## src/rtl/sram_arb_if.sv

```systemverilog
`default_nettype none
// ============================================================================
// Module   : sram_arb_if
// Purpose  : CPU/DMA requester ports and async SRAM pins for the arbiter.
// Revision : 1.0
// ============================================================================
interface sram_arb_if;
    logic        cpu_req;
    logic        cpu_we;
    logic [18:0] cpu_a;
    logic [7:0]  cpu_di;
    logic [7:0]  cpu_do;
    logic        cpu_ack;

    logic        dma_req;
    logic        dma_we;
    logic [18:0] dma_a;
    logic [7:0]  dma_di;
    logic [7:0]  dma_do;
    logic        dma_ack;

    logic [17:0] sram_addr;
    logic [15:0] sram_dq_o;
    logic        sram_dq_oe;
    logic [15:0] sram_dq_i;
    logic        sram_ce_n;
    logic        sram_oe_n;
    logic        sram_we_n;
    logic        sram_ub_n;
    logic        sram_lb_n;

    // Requesters plus the SRAM data return path.
    modport master (
        output cpu_req, cpu_we, cpu_a, cpu_di,
        output dma_req, dma_we, dma_a, dma_di,
        output sram_dq_i,
        input  cpu_do, cpu_ack, dma_do, dma_ack,
        input  sram_addr, sram_dq_o, sram_dq_oe,
        input  sram_ce_n, sram_oe_n, sram_we_n, sram_ub_n, sram_lb_n
    );

    // The arbiter itself.
    modport slave (
        input  cpu_req, cpu_we, cpu_a, cpu_di,
        input  dma_req, dma_we, dma_a, dma_di,
        input  sram_dq_i,
        output cpu_do, cpu_ack, dma_do, dma_ack,
        output sram_addr, sram_dq_o, sram_dq_oe,
        output sram_ce_n, sram_oe_n, sram_we_n, sram_ub_n, sram_lb_n
    );
endinterface
`default_nettype wire

```

## src/rtl/sram_arb.sv

```systemverilog
`default_nettype none
// ============================================================================
// Module   : sram_arb
// Purpose  : Round-robin CPU/DMA arbiter driving an 8-bit view of a 16-bit SRAM.
// Revision : 1.0
// ============================================================================
module sram_arb #(
    parameter int WAIT_CYCLES = 2
) (
    input  logic       clk,
    input  logic       reset_n,
    sram_arb_if.slave  bus
);

    localparam logic [1:0] c_st_idle   = 2'd0;
    localparam logic [1:0] c_st_setup  = 2'd1;
    localparam logic [1:0] c_st_access = 2'd2;
    localparam logic [1:0] c_st_done   = 2'd3;

    localparam logic [3:0] c_last_wait = 4'(WAIT_CYCLES - 1);

    logic [1:0]  r_state;
    logic [3:0]  r_wait_cnt;
    logic        r_grant_dma;
    logic        r_last_dma;
    logic        r_we;
    logic [18:0] r_addr;
    logic [7:0]  r_di;
    logic [7:0]  r_cpu_do;
    logic [7:0]  r_dma_do;

    logic        w_pick_dma;
    logic        w_active;
    logic [7:0]  w_rd_byte;

    // DMA wins only if it is alone, or if the CPU had the previous grant.
    assign w_pick_dma = bus.dma_req && (!bus.cpu_req || !r_last_dma);
    assign w_rd_byte  = r_addr[0] ? bus.sram_dq_i[15:8] : bus.sram_dq_i[7:0];
    assign w_active   = (r_state != c_st_idle);

    always_ff @(posedge clk or negedge reset_n) begin
        if (!reset_n) begin
            r_state     <= c_st_idle;
            r_wait_cnt  <= 4'd0;
            r_grant_dma <= 1'b0;
            r_last_dma  <= 1'b1;
            r_we        <= 1'b0;
            r_addr      <= 19'd0;
            r_di        <= 8'd0;
            r_cpu_do    <= 8'd0;
            r_dma_do    <= 8'd0;
        end else begin
            case (r_state)
                c_st_idle: begin
                    if (bus.cpu_req || bus.dma_req) begin
                        r_state     <= c_st_setup;
                        r_grant_dma <= w_pick_dma;
                        r_last_dma  <= w_pick_dma;
                        r_we        <= w_pick_dma ? bus.dma_we : bus.cpu_we;
                        r_addr      <= w_pick_dma ? bus.dma_a  : bus.cpu_a;
                        r_di        <= w_pick_dma ? bus.dma_di : bus.cpu_di;
                    end
                end
                c_st_setup: begin
                    r_state    <= c_st_access;
                    r_wait_cnt <= 4'd0;
                end
                c_st_access: begin
                    if (r_wait_cnt == c_last_wait) begin
                        r_state <= c_st_done;
                        if (!r_we) begin
                            if (r_grant_dma) r_dma_do <= w_rd_byte;
                            else             r_cpu_do <= w_rd_byte;
                        end
                    end else begin
                        r_wait_cnt <= r_wait_cnt + 4'd1;
                    end
                end
                c_st_done: begin
                    r_state <= c_st_idle;
                end
                default: begin
                    r_state <= c_st_idle;
                end
            endcase
        end
    end

    // Strobes decode straight from registered state so reset clears them at once.
    assign bus.sram_addr  = r_addr[18:1];
    assign bus.sram_dq_o  = {r_di, r_di};
    assign bus.sram_dq_oe = r_we && w_active;
    assign bus.sram_ce_n  = !w_active;
    assign bus.sram_oe_n  = !(!r_we && (r_state == c_st_setup || r_state == c_st_access));
    assign bus.sram_we_n  = !(r_we && (r_state == c_st_access));
    assign bus.sram_lb_n  = !w_active || r_addr[0];
    assign bus.sram_ub_n  = !w_active || !r_addr[0];

    assign bus.cpu_ack    = (r_state == c_st_done) && !r_grant_dma;
    assign bus.dma_ack    = (r_state == c_st_done) && r_grant_dma;
    assign bus.cpu_do     = r_cpu_do;
    assign bus.dma_do     = r_dma_do;

endmodule
`default_nettype wire

```

## src/flat_wrapper.sv

```systemverilog
// flat-port wrapper written by rule: the top's interface ports become plain ports
module sram_arb_flat 
#(
    parameter int WAIT_CYCLES = 2
)
  (clk, reset_n, bus_cpu_req, bus_cpu_we, bus_cpu_a, bus_cpu_di, bus_dma_req, bus_dma_we, bus_dma_a, bus_dma_di, bus_sram_dq_i, bus_cpu_do, bus_cpu_ack, bus_dma_do, bus_dma_ack, bus_sram_addr, bus_sram_dq_o, bus_sram_dq_oe, bus_sram_ce_n, bus_sram_oe_n, bus_sram_we_n, bus_sram_ub_n, bus_sram_lb_n);
  sram_arb_if bus_i ();
  input  logic clk;
  input  logic reset_n;
  input wire logic [$bits(bus_i.cpu_req)-1:0] bus_cpu_req;
  input wire logic [$bits(bus_i.cpu_we)-1:0] bus_cpu_we;
  input wire logic [$bits(bus_i.cpu_a)-1:0] bus_cpu_a;
  input wire logic [$bits(bus_i.cpu_di)-1:0] bus_cpu_di;
  input wire logic [$bits(bus_i.dma_req)-1:0] bus_dma_req;
  input wire logic [$bits(bus_i.dma_we)-1:0] bus_dma_we;
  input wire logic [$bits(bus_i.dma_a)-1:0] bus_dma_a;
  input wire logic [$bits(bus_i.dma_di)-1:0] bus_dma_di;
  input wire logic [$bits(bus_i.sram_dq_i)-1:0] bus_sram_dq_i;
  output wire logic [$bits(bus_i.cpu_do)-1:0] bus_cpu_do;
  output wire logic [$bits(bus_i.cpu_ack)-1:0] bus_cpu_ack;
  output wire logic [$bits(bus_i.dma_do)-1:0] bus_dma_do;
  output wire logic [$bits(bus_i.dma_ack)-1:0] bus_dma_ack;
  output wire logic [$bits(bus_i.sram_addr)-1:0] bus_sram_addr;
  output wire logic [$bits(bus_i.sram_dq_o)-1:0] bus_sram_dq_o;
  output wire logic [$bits(bus_i.sram_dq_oe)-1:0] bus_sram_dq_oe;
  output wire logic [$bits(bus_i.sram_ce_n)-1:0] bus_sram_ce_n;
  output wire logic [$bits(bus_i.sram_oe_n)-1:0] bus_sram_oe_n;
  output wire logic [$bits(bus_i.sram_we_n)-1:0] bus_sram_we_n;
  output wire logic [$bits(bus_i.sram_ub_n)-1:0] bus_sram_ub_n;
  output wire logic [$bits(bus_i.sram_lb_n)-1:0] bus_sram_lb_n;
  assign bus_i.cpu_req = bus_cpu_req;
  assign bus_i.cpu_we = bus_cpu_we;
  assign bus_i.cpu_a = bus_cpu_a;
  assign bus_i.cpu_di = bus_cpu_di;
  assign bus_i.dma_req = bus_dma_req;
  assign bus_i.dma_we = bus_dma_we;
  assign bus_i.dma_a = bus_dma_a;
  assign bus_i.dma_di = bus_dma_di;
  assign bus_i.sram_dq_i = bus_sram_dq_i;
  assign bus_cpu_do = bus_i.cpu_do;
  assign bus_cpu_ack = bus_i.cpu_ack;
  assign bus_dma_do = bus_i.dma_do;
  assign bus_dma_ack = bus_i.dma_ack;
  assign bus_sram_addr = bus_i.sram_addr;
  assign bus_sram_dq_o = bus_i.sram_dq_o;
  assign bus_sram_dq_oe = bus_i.sram_dq_oe;
  assign bus_sram_ce_n = bus_i.sram_ce_n;
  assign bus_sram_oe_n = bus_i.sram_oe_n;
  assign bus_sram_we_n = bus_i.sram_we_n;
  assign bus_sram_ub_n = bus_i.sram_ub_n;
  assign bus_sram_lb_n = bus_i.sram_lb_n;
  sram_arb #(.WAIT_CYCLES(WAIT_CYCLES)) u_core (.clk(clk), .reset_n(reset_n), .bus(bus_i));
endmodule
```

## config.mk

```make
export PLATFORM = ihp-sg13g2
export DESIGN_NAME = sram_arb_flat
export DESIGN_NICKNAME = d
export VERILOG_FILES = /design/src/rtl/sram_arb_if.sv /design/src/rtl/sram_arb.sv /design/src/flat_wrapper.sv
export SDC_FILE = /design/constraint.sdc
export NUM_CORES = 1
export LEC_CHECK = 0
export BUFFER_PORTS_ARGS = -buffer_cell sg13g2_buf_2
export CAP_MARGIN = 0
export CORE_ASPECT_RATIO = 0.8
export CORE_MARGIN = 20
export CORE_UTILIZATION = 40
export CTS_BUF_LIST = sg13g2_buf_4 sg13g2_buf_8 sg13g2_buf_16
export CTS_CLUSTER_DIAMETER = 60
export DETAILED_ROUTE_END_ITERATION = 6
export GPL_TIMING_DRIVEN = 0
export PLACE_DENSITY_LB_ADDON = 0.25
export SYNTH_ARGS = -nofsm -noshare
export SYNTH_HDL_FRONTEND = slang
export SYNTH_SLANG_ARGS = --single-unit
export TNS_END_PERCENT = 5
```

## constraint.sdc

```tcl
create_clock -name clk -period 1.8 [get_ports clk]
set_clock_uncertainty 0.1 [all_clocks]
set_input_delay 0.09 -clock clk [delete_from_list [all_inputs] [get_ports clk]]
set_output_delay 0.09 -clock clk [all_outputs]
set_load 0.005 [all_outputs]
```

Word-level counts from Yosys, hierarchy flattened
Index checks and enable logic that the tools add are counted.
- register bits after elaboration: 52
- word-level logic and storage cells: 55
- output and inout bits: 58
- input port bits: 76
- reduce and logical (&&, ||, !) cells: 27
- mux-type cells: 9
- eq/ne operators: 7
- bitwise operators: 2
- add/sub/neg operators: 1
- operator list (cell ; number):
    $mux 19 ; 1
    $mux 8 ; 2
    $logic_not 1->1 ; 8
    $pmux 2 s4 ; 1
    $pmux 4 s2 ; 1
    $reduce_and 4->1 ; 2
    $logic_and 1x1->1 ; 6
    $reduce_and 2->1 ; 3
    $logic_or 1x1->1 ; 5
    $add 4x1->4 const B ; 1
    $eq 2x2->1 const B ; 2
    $eq 4x1->1 const B ; 1
    $mux 2 ; 2
    $mux 4 ; 1
    $ne 2x1->1 const B ; 2
    $reduce_bool 2->1 ; 2
    $eq 2x1->1 const B ; 1
    $logic_not 2->1 ; 1
    $ne 2x2->1 const B ; 1
    $not 1->1 ; 2
    $mux 1 ; 1

Depth between registers and ports, before layout
Gate-level depths: netlist of run 1.
- word-level depth: 4
- mapped depth: 8
- depth with buffers taken out: 4

Worst setup path after synthesis of run 1
No wires, ideal clock.
- path kind: register to register
- start: register u_core.r_wait_cnt[2]
- end: register u_core.r_cpu_do[0], in the netlist u_core.bus.cpu_do[0]
- setup slack: 0.642 ns
- arrival: 0.936 ns
- required time: 1.578 ns
- setup time: 0.122 ns
- period minus slack after synthesis: 1.158 ns
- stages on the path, launching flop included: 5
- buffers on the path: 1
- cell sequence: dfrbpq_1 -> or2_1 -> buf_4 -> nor4_2 -> mux2_1
- cells in the longest elaborated chain, start to end: 2
- ends and longest elaborated chain (what ; line ; text):
    start: declaration ; sram_arb.sv:23 ; logic [3:0] r_wait_cnt;
    start signal: assignment ; sram_arb.sv:76 ; r_wait_cnt <= r_wait_cnt + 4'd1;
    $eq 4x1->1 ; sram_arb.sv:69 ; if (r_wait_cnt == c_last_wait) begin
    $reduce_and 4->1 (no source line) ; -- ;
    end signal: assignment ; sram_arb.sv:73 ; else r_cpu_do <= w_rd_byte;
    end: declaration ; sram_arb.sv:29 ; logic [7:0] r_cpu_do;
No other way between the ends.
A chain may end at the register's enable or synchronous reset.

Final worst setup path of run 1
- start: register u_core.r_state[1]
- end: register u_core.r_di[3]
- cells in the longest elaborated chain, start to end: 2
- ends and longest elaborated chain (what ; line ; text):
    start: declaration ; sram_arb.sv:22 ; logic [1:0] r_state;
    start signal: assignment ; sram_arb.sv:43 ; r_state <= c_st_idle;
    start signal: assignment ; sram_arb.sv:56 ; r_state <= c_st_setup;
    start signal: assignment ; sram_arb.sv:65 ; r_state <= c_st_access;
    $logic_not 2->1 ; sram_arb.sv:53 ; case (r_state)
    $reduce_and 2->1 (no source line) ; -- ;
    end signal: assignment ; sram_arb.sv:61 ; r_di <= w_pick_dma ? bus.dma_di : bus.cpu_di;
    end: declaration ; sram_arb.sv:28 ; logic [7:0] r_di;
No other way between the ends.

==> results.md, run 1 <==
Outcome:
- The flow ran to the end, and the final reports show no timing, DRC or antenna violations.

Critical path:
- In this run the critical register-to-register path is captured at u_core.r_di[3]$_DFFE_PN0P_.
- The startpoint of the worst register-to-register path is u_core.r_state[1]$_DFFE_PN0P_.
- The number of cells on the worst reg-to-reg path is 9.
- The sort of element at the start of the critical path is a flip-flop.
- The critical path is of the flip-flop to flip-flop type.
- The data required time at the worst endpoint is ~1.8 ns.
- The setup slack on the worst flop-to-flop path is 0.09 ns.
- The worst-path maximum fanout is 8.
- The highest-delay cell along the critical path is sg13g2_dlygate4sd3_1.
- The largest stage delay on the critical path is between 0.3 and 0.4 ns.
- Walking the worst path, the cells encountered are buf_8 -> buf_2 -> or2_1 -> buf_2 -> buf_1 -> buf_1 -> o21ai_1 -> nand3_1 -> dlygate4sd3_1.
- The worst setup path is captured at a flip-flop.
- The critical path data arrival time is approximately 1.7 ns.

Synthesis:
- The synthesized area per cell is between 15 and 20 µm².
- The number of nets produced by synthesis is approximately 380.
- By area the synthesized netlist is led by sg13g2_dfrbpq_1 (50%), sg13g2_nand4_1 (12%), sg13g2_mux2_1 (8.6%).
- The synthesized design devotes to its leading area cell type 50.4% of total area.
- sg13g2_dfrbpq_1 takes more of the synthesized area than any other cell.
- Counting every instance in the synthesized netlist gives 300.
- The synthesized netlist occupies a cell area of 5060 µm².
- The compound-cell area share of the yosys netlist is 6.21%.
- The simple-gate share of the synthesized area is 25.2%.
- The proportion of synthesized chip area in sequential cells is 50.4%.
- In the synthesized netlist, mux cells make up ~8.6% of the area.
- For this run, the number of Yosys warnings is 1.
- The dominant combinational cell family by area after synthesis is simple AND/OR/NAND/NOR gates.
- After Yosys synthesis, XOR and XNOR cells account for less than 1% of the synthesized area.
- The number of distinct library cell variants in the gate-level netlist after synthesis is 24.
- The post-synthesis sequential element count is 52.

Routing:
- The number of search-and-repair iterations in the first detailed-routing pass is 4.
- The routed wire length per instance is between 20 and 30 µm.
- In the routed design, unresolved DRC markers number 0.
- Using the TritonRoute via totals, the vias-per-cell ratio works out to approximately 5.9.
- The total length of routed wires is about 16 mm.
- The initial detailed-routing violation count is approximately 200.
- Across all layers, the routed design uses roughly 3200 vias.
- The remaining antenna violation count after routing is 0.

Power and ir drop:
- Registers are responsible for around half of the overall power.
- Net switching is 28.2% of the power.
- The total net switching power is around 1400 µW.
- The worst-case IR drop observed on VDD is roughly 16 mV.
- The part of the power in combinational logic is between 40% and 50%.
- The internal power contribution is approximately 3600 µW.
- The clock network burns 8.8% of the power.
- In this run the power density over the cells is ~660 nW/µm².
- In this run the static leakage power is between 0.3 and 0.4 µW.

CTS:
- The clock tree from TritonCTS is built.
- The root buffer cell is sg13g2_buf_4.
- The tree built by TritonCTS fans out to 52 sinks.
- Post-CTS timing repair inserted 0 buffers for setup.
- The clock reaches the later pin of the worst-skew pair after approximately 0.23 ns.
- The clock-pin slew reported for the worst setup and hold paths after clock tree synthesis is roughly 0.050 ns.
- The number of H-tree branching levels is 3.
- The clock passes through at most 2 buffers.
- The total clock buffers created by CTS is 9.

Floorplan:
- The site row count is 25.
- After floorplanning, the core was sized to cover between 10000 and 15000 µm².
- The number of tap cells inserted is 0.
- The floorplan die width is about 170 µm.
- The floorplan die height is 141 µm.
- The number of top-level pins is approximately 130.
- For this configuration, the core starts out at a cell density of between 40 and 50%.
- The die outline area is between 20000 and 25000 µm².

STA:
- The number of max-fanout violations in the final report is 0.
- Subtracting the final worst setup slack from the clock period gives about 1.7 ns.
- Headroom to the max-slew limit came out at roughly 78%.
- Setup repair after global routing left no endpoint under its margin.
- The number of hold violations in the final report came to 0.
- The final number of max-transition violations came to 0.
- The final cycle utilization of the critical path is between 90% and 100%.
- Adding up every negative setup slack in the final design gives 0 ns.
- The upper clock frequency limit is a little under 600 MHz.
- The setup-violating endpoint count in the final report is 0.
- The transition time at the pin with the least slew margin is approximately 0.55 ns.

Global route:
- After global routing the overflow that remains totals 0.
- The via count of the first global-routing pass is ~3500.
- Entering global routing, the biggest net connects 9 pins.
- The number of antenna violations at the first check in global routing came to 0.
- The overall routing resource usage is under 10%.
- The first-pass GRT wire length is 24.2 mm.

Worst hold path:
- The cell depth of the worst min-delay path is 3.
- The worst-case hold path end point is u_core.bus.cpu_do[5]$_DFFE_PN0P_.
- The worst hold path begins at bus_sram_dq_i[13].
- The worst hold path belongs to the class primary input to flip-flop.

Cells and area:
- The number of diodes is 0.
- The share of post-route cells with drive strength above 1 is between 20% and 30%.
- In the final design database the tool counted around 610 nets.
- Compared with the post-synthesis result, the final layout area differs by 50.3%.
- The post-layout instance count excluding filler cells is 538.
- The finished cells cover 7600 µm².
- Counting the fill cells in the layout gives approximately 600.

Placed design:
- The final weighted congestion in routability-driven placement is between 0.5 and 0.6.
- The cell count after placement is 469.
- The HPWL after detailed placement is 11.9 mm.
- Port buffering added between 100 and 150 buffers.
- After detailed placement, the total cell area comes to between 6000 and 7000 µm².

Flow run:
- Across the run, the number of max-cap violations was 0.
-- how the worst max path moves through the flow --
| stage | from | to | slack, ns | cells past startpoint |
|---|---|---|---|---|
| after floorplan | u_core.r_wait_cnt[2]$_DFFE_PN0P_ | u_core.bus.cpu_do[0]$_DFFE_PN0P_ | 0.64 | 4 |
| after CTS | u_core.r_state[1]$_DFFE_PN0P_ | u_core.r_di[3]$_DFFE_PN0P_ | 0.02 | 10 |
| final | u_core.r_state[1]$_DFFE_PN0P_ | u_core.r_di[3]$_DFFE_PN0P_ | 0.09 | 9 |
| after detailed placement | u_core.r_state[1]$_DFFE_PN0P_ | u_core.bus.cpu_do[0]$_DFFE_PN0P_ | 0.25 | 5 |
| after global placement | u_core.r_wait_cnt[0]$_DFFE_PN0P_ | u_core.bus.cpu_do[0]$_DFFE_PN0P_ | 0.42 | 3 |
| after global routing | u_core.r_state[1]$_DFFE_PN0P_ | u_core.r_addr[9]$_DFFE_PN0P_ | 0.01 | 10 |
-- routing by layer --
metal	GRT usage (%)	wire length, µm	up-vias
Metal5	0	0	-
Metal4	1.26	1030	0
Metal3	14.6	7020	140
Metal2	22.4	7860	1464
Metal1	-	-	1592
-- cell families after synthesis --
family | Yosys count
AND/OR/NAND/NOR | 127
buffers and inverters | 62
flip-flops | 52
AO/OA/AOI/OAI | 34
multiplexers | 24
XOR/XNOR | 1
-- registers in the layout, summed over array words and instances, names as in the netlist --
name,flops
u_core.r_we,1
u_core.r_grant_dma,1
u_core.bus.dma_do,8
u_core.r_last_dma,1
u_core.r_di,8
u_core.r_wait_cnt,4
u_core.r_addr,19
u_core.r_state,2
u_core.bus.cpu_do,8
-- placed cells by master (no fill, tap or decap), types with 2 or more instances in the layout --
| cell type | instances |
|---|---|
| sg13g2_nand3_1 | 35 |
| sg13g2_dfrbpq_1 | 52 |
| sg13g2_nor4_2 | 2 |
| sg13g2_mux2_1 | 24 |
| sg13g2_dlygate4sd3_1 | 56 |
| sg13g2_nand2b_1 | 7 |
| sg13g2_inv_1 | 10 |
| sg13g2_buf_2 | 141 |
| sg13g2_buf_1 | 80 |
| sg13g2_nand2_1 | 5 |
| sg13g2_buf_4 | 11 |
| sg13g2_nand4_1 | 58 |
| sg13g2_or2_1 | 4 |
| sg13g2_nor2_1 | 6 |
| sg13g2_nor2b_1 | 3 |
| sg13g2_and2_1 | 4 |
| sg13g2_o21ai_1 | 32 |
-- critical path, delay by kind of cell, from the launching register on --
kind                   cells  cell delay (ns)
buffers and inverters      6             0.96
flip-flops                 1             0.19
AND/OR/NAND/NOR            2             0.22
AO/OA/AOI/OAI              1             0.13
-- per-stage QoR --
step | util (%) | total power, µW | hold slack [ns] | setup WS, ns
after CTS | 64.1 | 5050 | 0.0392 | 0.0185
after global routing | 64.2 | 5350 | 0.0321 | 0.0146
final | 64.2 | 5040 | 0.0511 | 0.0906
after detailed placement | 55.1 | 4430 | 0.183 | 0.247
after floorplan | - | 3490 | 0.0870 | 0.642
after global placement | 52.9 | 4280 | 0.181 | 0.424
-- Yosys cell counts --
cell type        number
sg13g2_nand4_1       58
sg13g2_dfrbpq_1      52
sg13g2_buf_1         50
sg13g2_nand3_1       35
sg13g2_o21ai_1       32
sg13g2_mux2_1        24
sg13g2_nand2b_1       7
sg13g2_inv_1          6
sg13g2_nor2_1         6
sg13g2_nand2_1        5
sg13g2_and2_1         4
sg13g2_or2_1          4
sg13g2_nor2b_1        3
sg13g2_buf_2          2
sg13g2_buf_4          2
sg13g2_nor4_2         2
sg13g2_a21oi_1        1
sg13g2_a221oi_1       1
sg13g2_buf_8          1
sg13g2_inv_2          1
sg13g2_nand2b_2       1
sg13g2_nand3b_1       1
sg13g2_nor3_1         1
sg13g2_xor2_1         1
-- power by group through the flow --
stage / Clock [µW] / Combinational [µW] / Sequential, µW
CTS: 456 / 2100 / 2490
global route: 496 / 2320 / 2530
floorplan: 0 / 1030 / 2460
finish: 444 / 2110 / 2490
detailed placement: 0 / 1920 / 2510
global placement: 0 / 1780 / 2500
-- final cells by class --
class | instances | area, µm² | share of cell area [%]
Sequential cell | 52 | 2550 | 33.5
Timing Repair Buffer | 225 | 2390 | 31.5
Multi-Input combinational cell | 186 | 2040 | 26.8
Buffer | 55 | 434 | 5.70
Clock buffer | 9 | 131 | 1.72
Inverter | 7 | 39.9 | 0.525
Clock inverter | 4 | 21.8 | 0.286
-- what timing repair did --
| item | CTS | global route |
|---|---|---|
| hold endpoints to repair | 28 | 0 |
| gates resized for setup | 0 | 6 |
| hold buffers | 56 | 0 |
| setup endpoints to repair | 0 | 7 |
(Power assumes the default switching activity.)
==> inputs of run 2 (changes only) <==
--- a/config.mk
+++ b/config.mk
@@ -14,7 +14,7 @@
 export CTS_CLUSTER_DIAMETER = 60
 export DETAILED_ROUTE_END_ITERATION = 6
 export GPL_TIMING_DRIVEN = 0
-export PLACE_DENSITY_LB_ADDON = 0.25
+export PLACE_DENSITY = 0.73
 export SYNTH_ARGS = -nofsm -noshare
 export SYNTH_HDL_FRONTEND = slang
 export SYNTH_SLANG_ARGS = --single-unit
==> results.md, run 2 (same netlist as run 1, synthesis figures left out) <==
Power and ir drop:
- The part of the total power dissipated in the clock network is roughly 8.8%.
- Internal power comes to about 3600 µW.
- In this run the power density over the cells is approximately 680 nW/µm².
- The maximum vdd ir drop is approximately 8.2 mV.
- Of the total power, the share spent switching nets is around 29%.
- The part of the power in combinational logic is a little over two fifths.
- The total net switching power is between 1500 and 2000 µW.
- Summed over all cells, the static leakage comes to 0.330 µW.
- Registers are responsible for 48.5% of the overall power.

Routing:
- The total length of routed wires is approximately 17 mm.
- The via total after detailed routing is 3337.
- The final routed DRC violation total is 0.
- In the routed layout, each cell is associated on average with a via count of 6.21.
- For this run, the detailed router's first-pass iteration total came to 5.
- The detail route stage leaves a number of antenna-violating nets equal to 0.
- After the first detailed-routing iteration, the DRC count stood at roughly 320.
- Dividing the detail-routed wire length by the instance count gives roughly 32 µm.

CTS:
- TritonCTS built the clock tree.
- CTS saw 52 sinks.
- The clock-pin slew reported for the worst setup and hold paths after clock tree synthesis is ~0.050 ns.
- The total clock buffers created by CTS is 9.
- In this run the clock root is driven by a sg13g2_buf_4.
- The number of H-tree branching levels is 3.
- The number of buffers on the longest clock path is 2.
- The later pin in the worst-skew pair is clocked with a latency of roughly 0.23 ns.

Critical path:
- Along the worst path, the maximum fanout reaches 8.
- The end of the worst register-to-register path is u_core.r_addr[5]$_DFFE_PN0P_.
- The worst setup path is of the flip-flop to flip-flop kind.
- For this run, the slowest stage of the critical path takes roughly 0.38 ns.
- The highest-delay cell along the critical path is sg13g2_dlygate4sd3_1.
- The critical path endpoint category is a flip-flop.
- The data required time at the worst endpoint is between 1.5 and 2 ns.
- The source of the critical timing path is u_core.r_state[1]$_DFFE_PN0P_.
- The setup slack on the worst flop-to-flop path is slightly below 0.09 ns.
- Data on the critical path arrives at its endpoint at 1.73 ns.
- The timing endpoint of the critical path is u_core.r_addr[5]$_DFFE_PN0P_.
- The startpoint identified for the worst register-to-register timing path is u_core.r_state[1]$_DFFE_PN0P_.
- The dominant cell type by count on the critical path is sg13g2_buf_2.
- STA classifies the critical path startpoint as a flip-flop.
- The buffers plus inverters on the worst setup path is 7.
- Traced cell by cell, the critical path runs through buf_8 -> buf_2 -> or2_1 -> buf_2 -> inv_2 -> buf_4 -> buf_2 -> nand4_1 -> nand3_1 -> dlygate4sd3_1.
- The critical path runs through a total of 10 cells.
- The number of cell instances on the worst register-to-register path is 10.
- Broken down by cell family, the worst path's largest delay share belongs to buffers and inverters.

Cells and area:
- The layout filler cell count is approximately 570.
- The most common library cell in the layout ignoring fill and taps is sg13g2_buf_2.
- Once layout is complete, the utilization of the core stands at between 60% and 70%.
- The register with the most flip-flops in the layout has 19 of them.
- After the last flow step, the layout net total stands at 611.
- The post-layout instance count excluding filler cells is 537.
- The area growth from synthesis to layout is 50.6%.
- The number of antenna diodes in the final layout is 0.
- The post-route netlist has between 20% and 30% of its cells at a drive strength greater than 1.
- With fillers left out, the area of the finished cells amounts to 7610 µm².
- Leaving out fill and tap cells, the most frequent cells in the layout are sg13g2_buf_2 (138), sg13g2_buf_1 (80), sg13g2_nand4_1 (58).
- Ranked by flip-flop count, first place goes to u_core.r_addr.

Floorplan:
- The number of top-level pins is around 130.
- The die is roughly 140 µm tall.
- The die outline area is 23300 µm².
- The initial standard-cell utilization of the core is a little over two fifths.
- From left edge to right edge, the die measures 166 µm.
- The floorplan has 25 rows.
- The number of tap cells inserted is 0.
- The standard cell core area is around 12000 µm².

STA:
- Based on the critical path, the design can be clocked at up to approximately 600 MHz.
- The final number of max-transition violations came to 0.
- The final critical path time including I/O delays and setup is 1.71 ns.
- The number of hold violations in the final report is 0.
- The transition time at the pin with the least slew margin is between 0.5 and 0.6 ns.
- The worst-case headroom to the max-slew limit is between 70% and 80%.
- Setup repair after global routing left no endpoint under its margin.
- The summed negative setup slack over all endpoints is 0 ns.
- The setup-violating endpoint count in the final report is 0.
- The final cycle utilization of the critical path is a little over nine tenths.
- The number of max-fanout violations in the final report is 0.

Global route:
- The total overflow reported by the global router is 0.
- The via count of the first global-routing pass came to roughly 3400.
- Global routing used approximately 9.7% of the available tracks.
- The number of antenna violations at the first check in global routing was 0.
- The largest net degree at the start of global routing is 9.
- The first global-routing pass estimated 25.1 mm of wire.

Flow run:
- Across the run, the number of max-cap violations was 0.

Placed design:
- Buffers placed on the I/O ports in this run total around 130.
- The HPWL after detailed placement is ~12 mm.
- Once placement completed, the tool counted placed cells totaling between 400 and 500.
- Routability-driven placement finished with a final weighted congestion of just under 0.6.
- The total cell area at the placement stage is between 6000 and 7000 µm².

Outcome:
- The run finished with clean final reports.

Worst hold path:
- The worst hold path was traced through 3 stages.
- The tightest min-delay check is of the primary input to flip-flop type.
==> run 2: worst reg2reg max path: cells and delay by family (launching register included) <==
family	cells	stage delay, ns
and+or+nand+nor	3	0.35
DFF	1	0.19
buffers and inverters	7	0.96
==> run 2: power by group through the flow <==
stage / Sequential (µW) / Clock, µW / Combinational [µW]
CTS: 2490 / 465 / 2120
global route: 2540 / 504 / 2380
global placement: 2500 / 0 / 1780
detailed placement: 2510 / 0 / 1930
finish: 2500 / 451 / 2200
floorplan: 2460 / 0 / 1030
==> run 2: metrics by stage <==
step,hold WS (ns),total power [µW],setup WS [ns]
final,0.0538,5150,0.0890
after global routing,0.0332,5420,0.00441
after CTS,0.0358,5080,0.0157
after detailed placement,0.184,4450,0.0773
after global placement,0.179,4280,0.430
after floorplan,0.0870,3490,0.642
==> run 2: final cells by class <==
type                       count  area, µm²  area share, %
sequential                    52       2550           33.5
timing repair buffer         224       2400           31.6
multi-input combinational    186       2040           26.7
buffer                        55        434           5.70
clock buffer                   9        131           1.72
inverter                       7       39.9          0.524
clock inverter                 4       21.8          0.286
==> run 2: worst min-delay path by stage <==
stage / end / startpoint / slack [ns]
6_report: u_core.bus.dma_do[0]$_DFFE_PN0P_ / bus_sram_dq_i[8] / 0.05
5_1_grt: u_core.bus.cpu_do[0]$_DFFE_PN0P_ / bus_sram_dq_i[8] / 0.03
4_1_cts: u_core.bus.cpu_do[0]$_DFFE_PN0P_ / bus_sram_dq_i[8] / 0.04
3_5_place_dp: u_core.r_addr[6]$_DFFE_PN0P_ / bus_dma_a[6] / 0.18
3_3_place_gp: u_core.r_addr[18]$_DFFE_PN0P_ / bus_dma_a[18] / 0.18
2_1_floorplan: u_core.bus.cpu_do[0]$_DFFE_PN0P_ / reset_n / 0.09
==> run 2: metal layers <==
metal	wire (µm)	GRT usage (%)
Metal2	8750	25.4
Metal3	7100	14.2
Metal4	1060	0.671
Metal5	17	0
==> run 2: repair_timing <==
item | CTS | global route
gates resized for setup | 0 | 8
hold buffers | 56 | 0
endpoints found under the hold margin | 28 | 0
setup buffers | 0 | 0
setup endpoints to repair | 0 | 15
==> inputs of run 3 (changes only) <==
==> constraint.sdc (replaced) <==
create_clock -name clk -period 1.95 [get_ports clk]
set_clock_uncertainty 0.1 [all_clocks]
set_input_delay 0.0975 -clock clk [delete_from_list [all_inputs] [get_ports clk]]
set_output_delay 0.0975 -clock clk [all_outputs]
set_load 0.005 [all_outputs]
==> results.md, run 3 (same netlist as run 1, synthesis figures left out) <==
Cells and area:
- In the final layout, the share of cells above drive strength 1 is 29.1%.
- In the layout the commonest cells are sg13g2_buf_2 (140), sg13g2_buf_1 (80), sg13g2_nand4_1 (58).
- The register with the most flip-flops in the layout has 19 of them.
- In the final design database the tool counted a little over 600 nets.
- Once layout is done, the placed cells without fillers occupy 7590 µm².
- The post-layout instance count excluding filler cells is approximately 540.
- The most common library cell in the layout ignoring fill and taps is sg13g2_buf_2.
- The repair_antennas step left the layout with diodes totalling 0.
- The growth of design area from synthesis to finish is 50.2%.
- Counting flops per register, the top entry is u_core.r_addr.

CTS:
- The total clock buffers created by CTS is 9.
- The longest clock path from root to sink contains 2 buffers.
- The number of H-tree branching levels is 3.
- The clock-pin slew reported for the worst setup and hold paths after clock tree synthesis is 0.05 ns.
- The source-to-sink clock delay at the later pin of the worst-skew pair is approximately 0.23 ns.
- Clock tree synthesis selected as its root buffer the cell sg13g2_buf_4.
- Counting every sink on the clock net gives 52.
- TritonCTS built the clock tree.

Routing:
- The remaining antenna violation count after routing is 0.
- The total length of routed wires is 16.3 mm.
- Using the TritonRoute via totals, the vias-per-cell ratio works out to 5.99.
- After detailed routing, the average wire length per cell comes to approximately 30 µm.
- The final routed DRC violation total is 0.
- Wire segments on Metal3 add up to about 7.0 mm in the final route.
- After detailed routing, the wire length on Metal2 is between 8 and 9 mm.
- The detailed router placed 3217 vias in this run.
- The routed design uses 1.01 mm of Metal4 wire.
- The number of search-and-repair iterations in the first detailed-routing pass is 4.
- After the first detailed-routing iteration, the DRC count stood at 205.

Power and ir drop:
- The maximum vdd ir drop is approximately 6.7 mV.
- For this design the ratio of total power to cell area is between 600 and 700 nW/µm².
- Power comes to 4880 µW.
- Summed over all cells, the static leakage comes to between 0.3 and 0.4 µW.

STA:
- Setup repair after global routing left no endpoint under its margin.
- The summed negative setup slack over all endpoints is 0 ns.
- At the pin with the least slew margin, the transition time is around 0.56 ns.
- The worst path uses just over 90% of the clock period.
- The upper clock frequency limit is ~550 MHz.
- The setup-violating endpoint count in the final report is 0.
- The number of max-fanout violations in the final report was 0.
- After layout, the minimum clock period comes to about 1.8 ns.
- The number of hold violations in the final report is 0.
- The final number of max-transition violations is 0.
- The worst pin sits at a relative slew slack of ~78%.

Worst hold path:
- The min-delay analysis places its worst path in the category primary input to flip-flop.

Critical path:
- The sort of element at the start of the critical path is a flip-flop.
- Traced cell by cell, the critical path runs through buf_8 -> buf_1 -> or2_1 -> buf_2 -> buf_1 -> buf_1 -> o21ai_1 -> nand3_1 -> dlygate4sd3_1.
- In this run the worst path has a maximum fanout of 8.
- STA classifies the critical path endpoint as a flip-flop.
- The largest individual stage delay along the critical path comes from the cell sg13g2_dlygate4sd3_1.
- The buffers plus inverters on the worst setup path is 6.
- The cell family with the largest share of critical-path delay is buffers and inverters.
- The critical path data arrival time is about 1.8 ns.
- Data on the critical path is required at its endpoint by approximately 2 ns.
- The dominant cell type by count on the critical path is sg13g2_buf_1.
- The largest stage delay on the critical path is 0.39 ns.
- The startpoint-to-endpoint class of the critical path is flip-flop to flip-flop.

Global route:
- The total overflow reported by the global router is 0.
- The largest net degree at the start of global routing is 9.
- Global routing used around a tenth of the available tracks across all layers.
- The via count of the first global-routing pass is about 3400.
- The first global-routing pass estimated ~24 mm of wire.
- The number of antenna violations at the first check in global routing is 0.

Placed design:
- At the end of routability-driven placement, the weighted congestion stood at just under 0.6.
- The cell count after placement is around 470.
- Summed over all nets, the half-perimeter wirelength after detailed placement is 12.4 mm.
- The total cell area at the placement stage is 6520 µm².
- During placement, the flow inserted port buffers numbering 133.

Floorplan:
- The site row count is 25.
- The floorplan die height is about 140 µm.
- During tapcell insertion the tool placed 0 well taps.
- The standard cell core area is 11800 µm².
- During I/O placement, the number of pins put on the boundary was between 100 and 150.
- The die covers around 23000 µm².
- The floorplan die width is about 170 µm.
- The initial standard-cell utilization of the core is between 40 and 50%.

Outcome:
- The flow ran to the end, and the final reports show no timing, DRC or antenna violations.

Flow run:
- The tool flagged a number of max-cap violations equal to 0.
[run 3: changes by cell type in the layout (fill, tap and decap cells not counted)]
cell | previous run | this run
sg13g2_buf_2 | 138 | 140
sg13g2_buf_4 | 12 | 11
sg13g2_buf_8 | 2 | 1
[run 3: what timing repair did]
action | in CTS | in global routing
resized for setup | 0 | 5
endpoints found under the setup margin | 0 | 12
endpoints found under the hold margin | 28 | 0
setup buffers | 0 | 0
hold buffers | 56 | 0
[run 3: layout make-up]
cell class	instances	area, µm²
buffer	55	434
clock buffer	9	131
clock inverter	4	21.8
fill	579	4250
inverter	7	39.9
multi-input combinational	186	2040
sequential	52	2550
timing repair buffer	224	2380
[run 3: path summary, 6_finish.rpt]
check,start,to,slack (ns),cells past startpoint
min in group asynchronous,reset_n,u_core.r_addr[14]$_DFFE_PN0P_,0.13,2
setup / recovery,u_core.r_state[1]$_DFFE_PN0P_,u_core.r_di[6]$_DFFE_PN0P_,0.13,9
hold / removal,bus_sram_dq_i[14],u_core.bus.cpu_do[6]$_DFFE_PN0P_,0.06,3
setup reg to reg,u_core.r_state[1]$_DFFE_PN0P_,u_core.r_di[6]$_DFFE_PN0P_,0.13,9
max in group asynchronous,reset_n,u_core.bus.cpu_do[5]$_DFFE_PN0P_,1.22,3
hold reg to reg,u_core.bus.cpu_do[7]$_DFFE_PN0P_,u_core.bus.cpu_do[7]$_DFFE_PN0P_,0.22,1
[run 3: power by group]
| part | internal [µW] | total [µW] | switching (µW) |
|---|---|---|---|
| sequential | 2120 | 2300 | 189 |
| combinational | 1210 | 2160 | 951 |
| clock | 177 | 414 | 237 |
[run 3: metal layers]
metal   track usage [%]  vias to the layer above  share of wire (%)
Metal3             14.0                      146                 43
Metal5                0                        -              0.037
Metal1                -                     1585                  -
Metal2             24.7                     1484                 51
Metal4            0.217                        2                6.2
[run 3: worst register-to-register path, stage delays in order, from the launching register on]
cell,delay [ns]
sg13g2_dfrbpq_1,0.19
sg13g2_buf_8,0.08
sg13g2_buf_1,0.14
sg13g2_or2_1,0.14
sg13g2_buf_2,0.11
sg13g2_buf_1,0.11
sg13g2_buf_1,0.19
sg13g2_o21ai_1,0.15
sg13g2_nand3_1,0.10
sg13g2_dlygate4sd3_1,0.39
[run 3: stage by stage]
stage | setup slack [ns] | utilization, % | hold WS [ns]
after floorplan | 0.792 | - | 0.0945
after global placement | 0.580 | 52.9 | 0.187
after CTS | 0.0739 | 64.1 | 0.0433
after global routing | 0.0147 | 64.1 | 0.0407
after detailed placement | 0.227 | 55.0 | 0.192
final | 0.127 | 64.1 | 0.0649
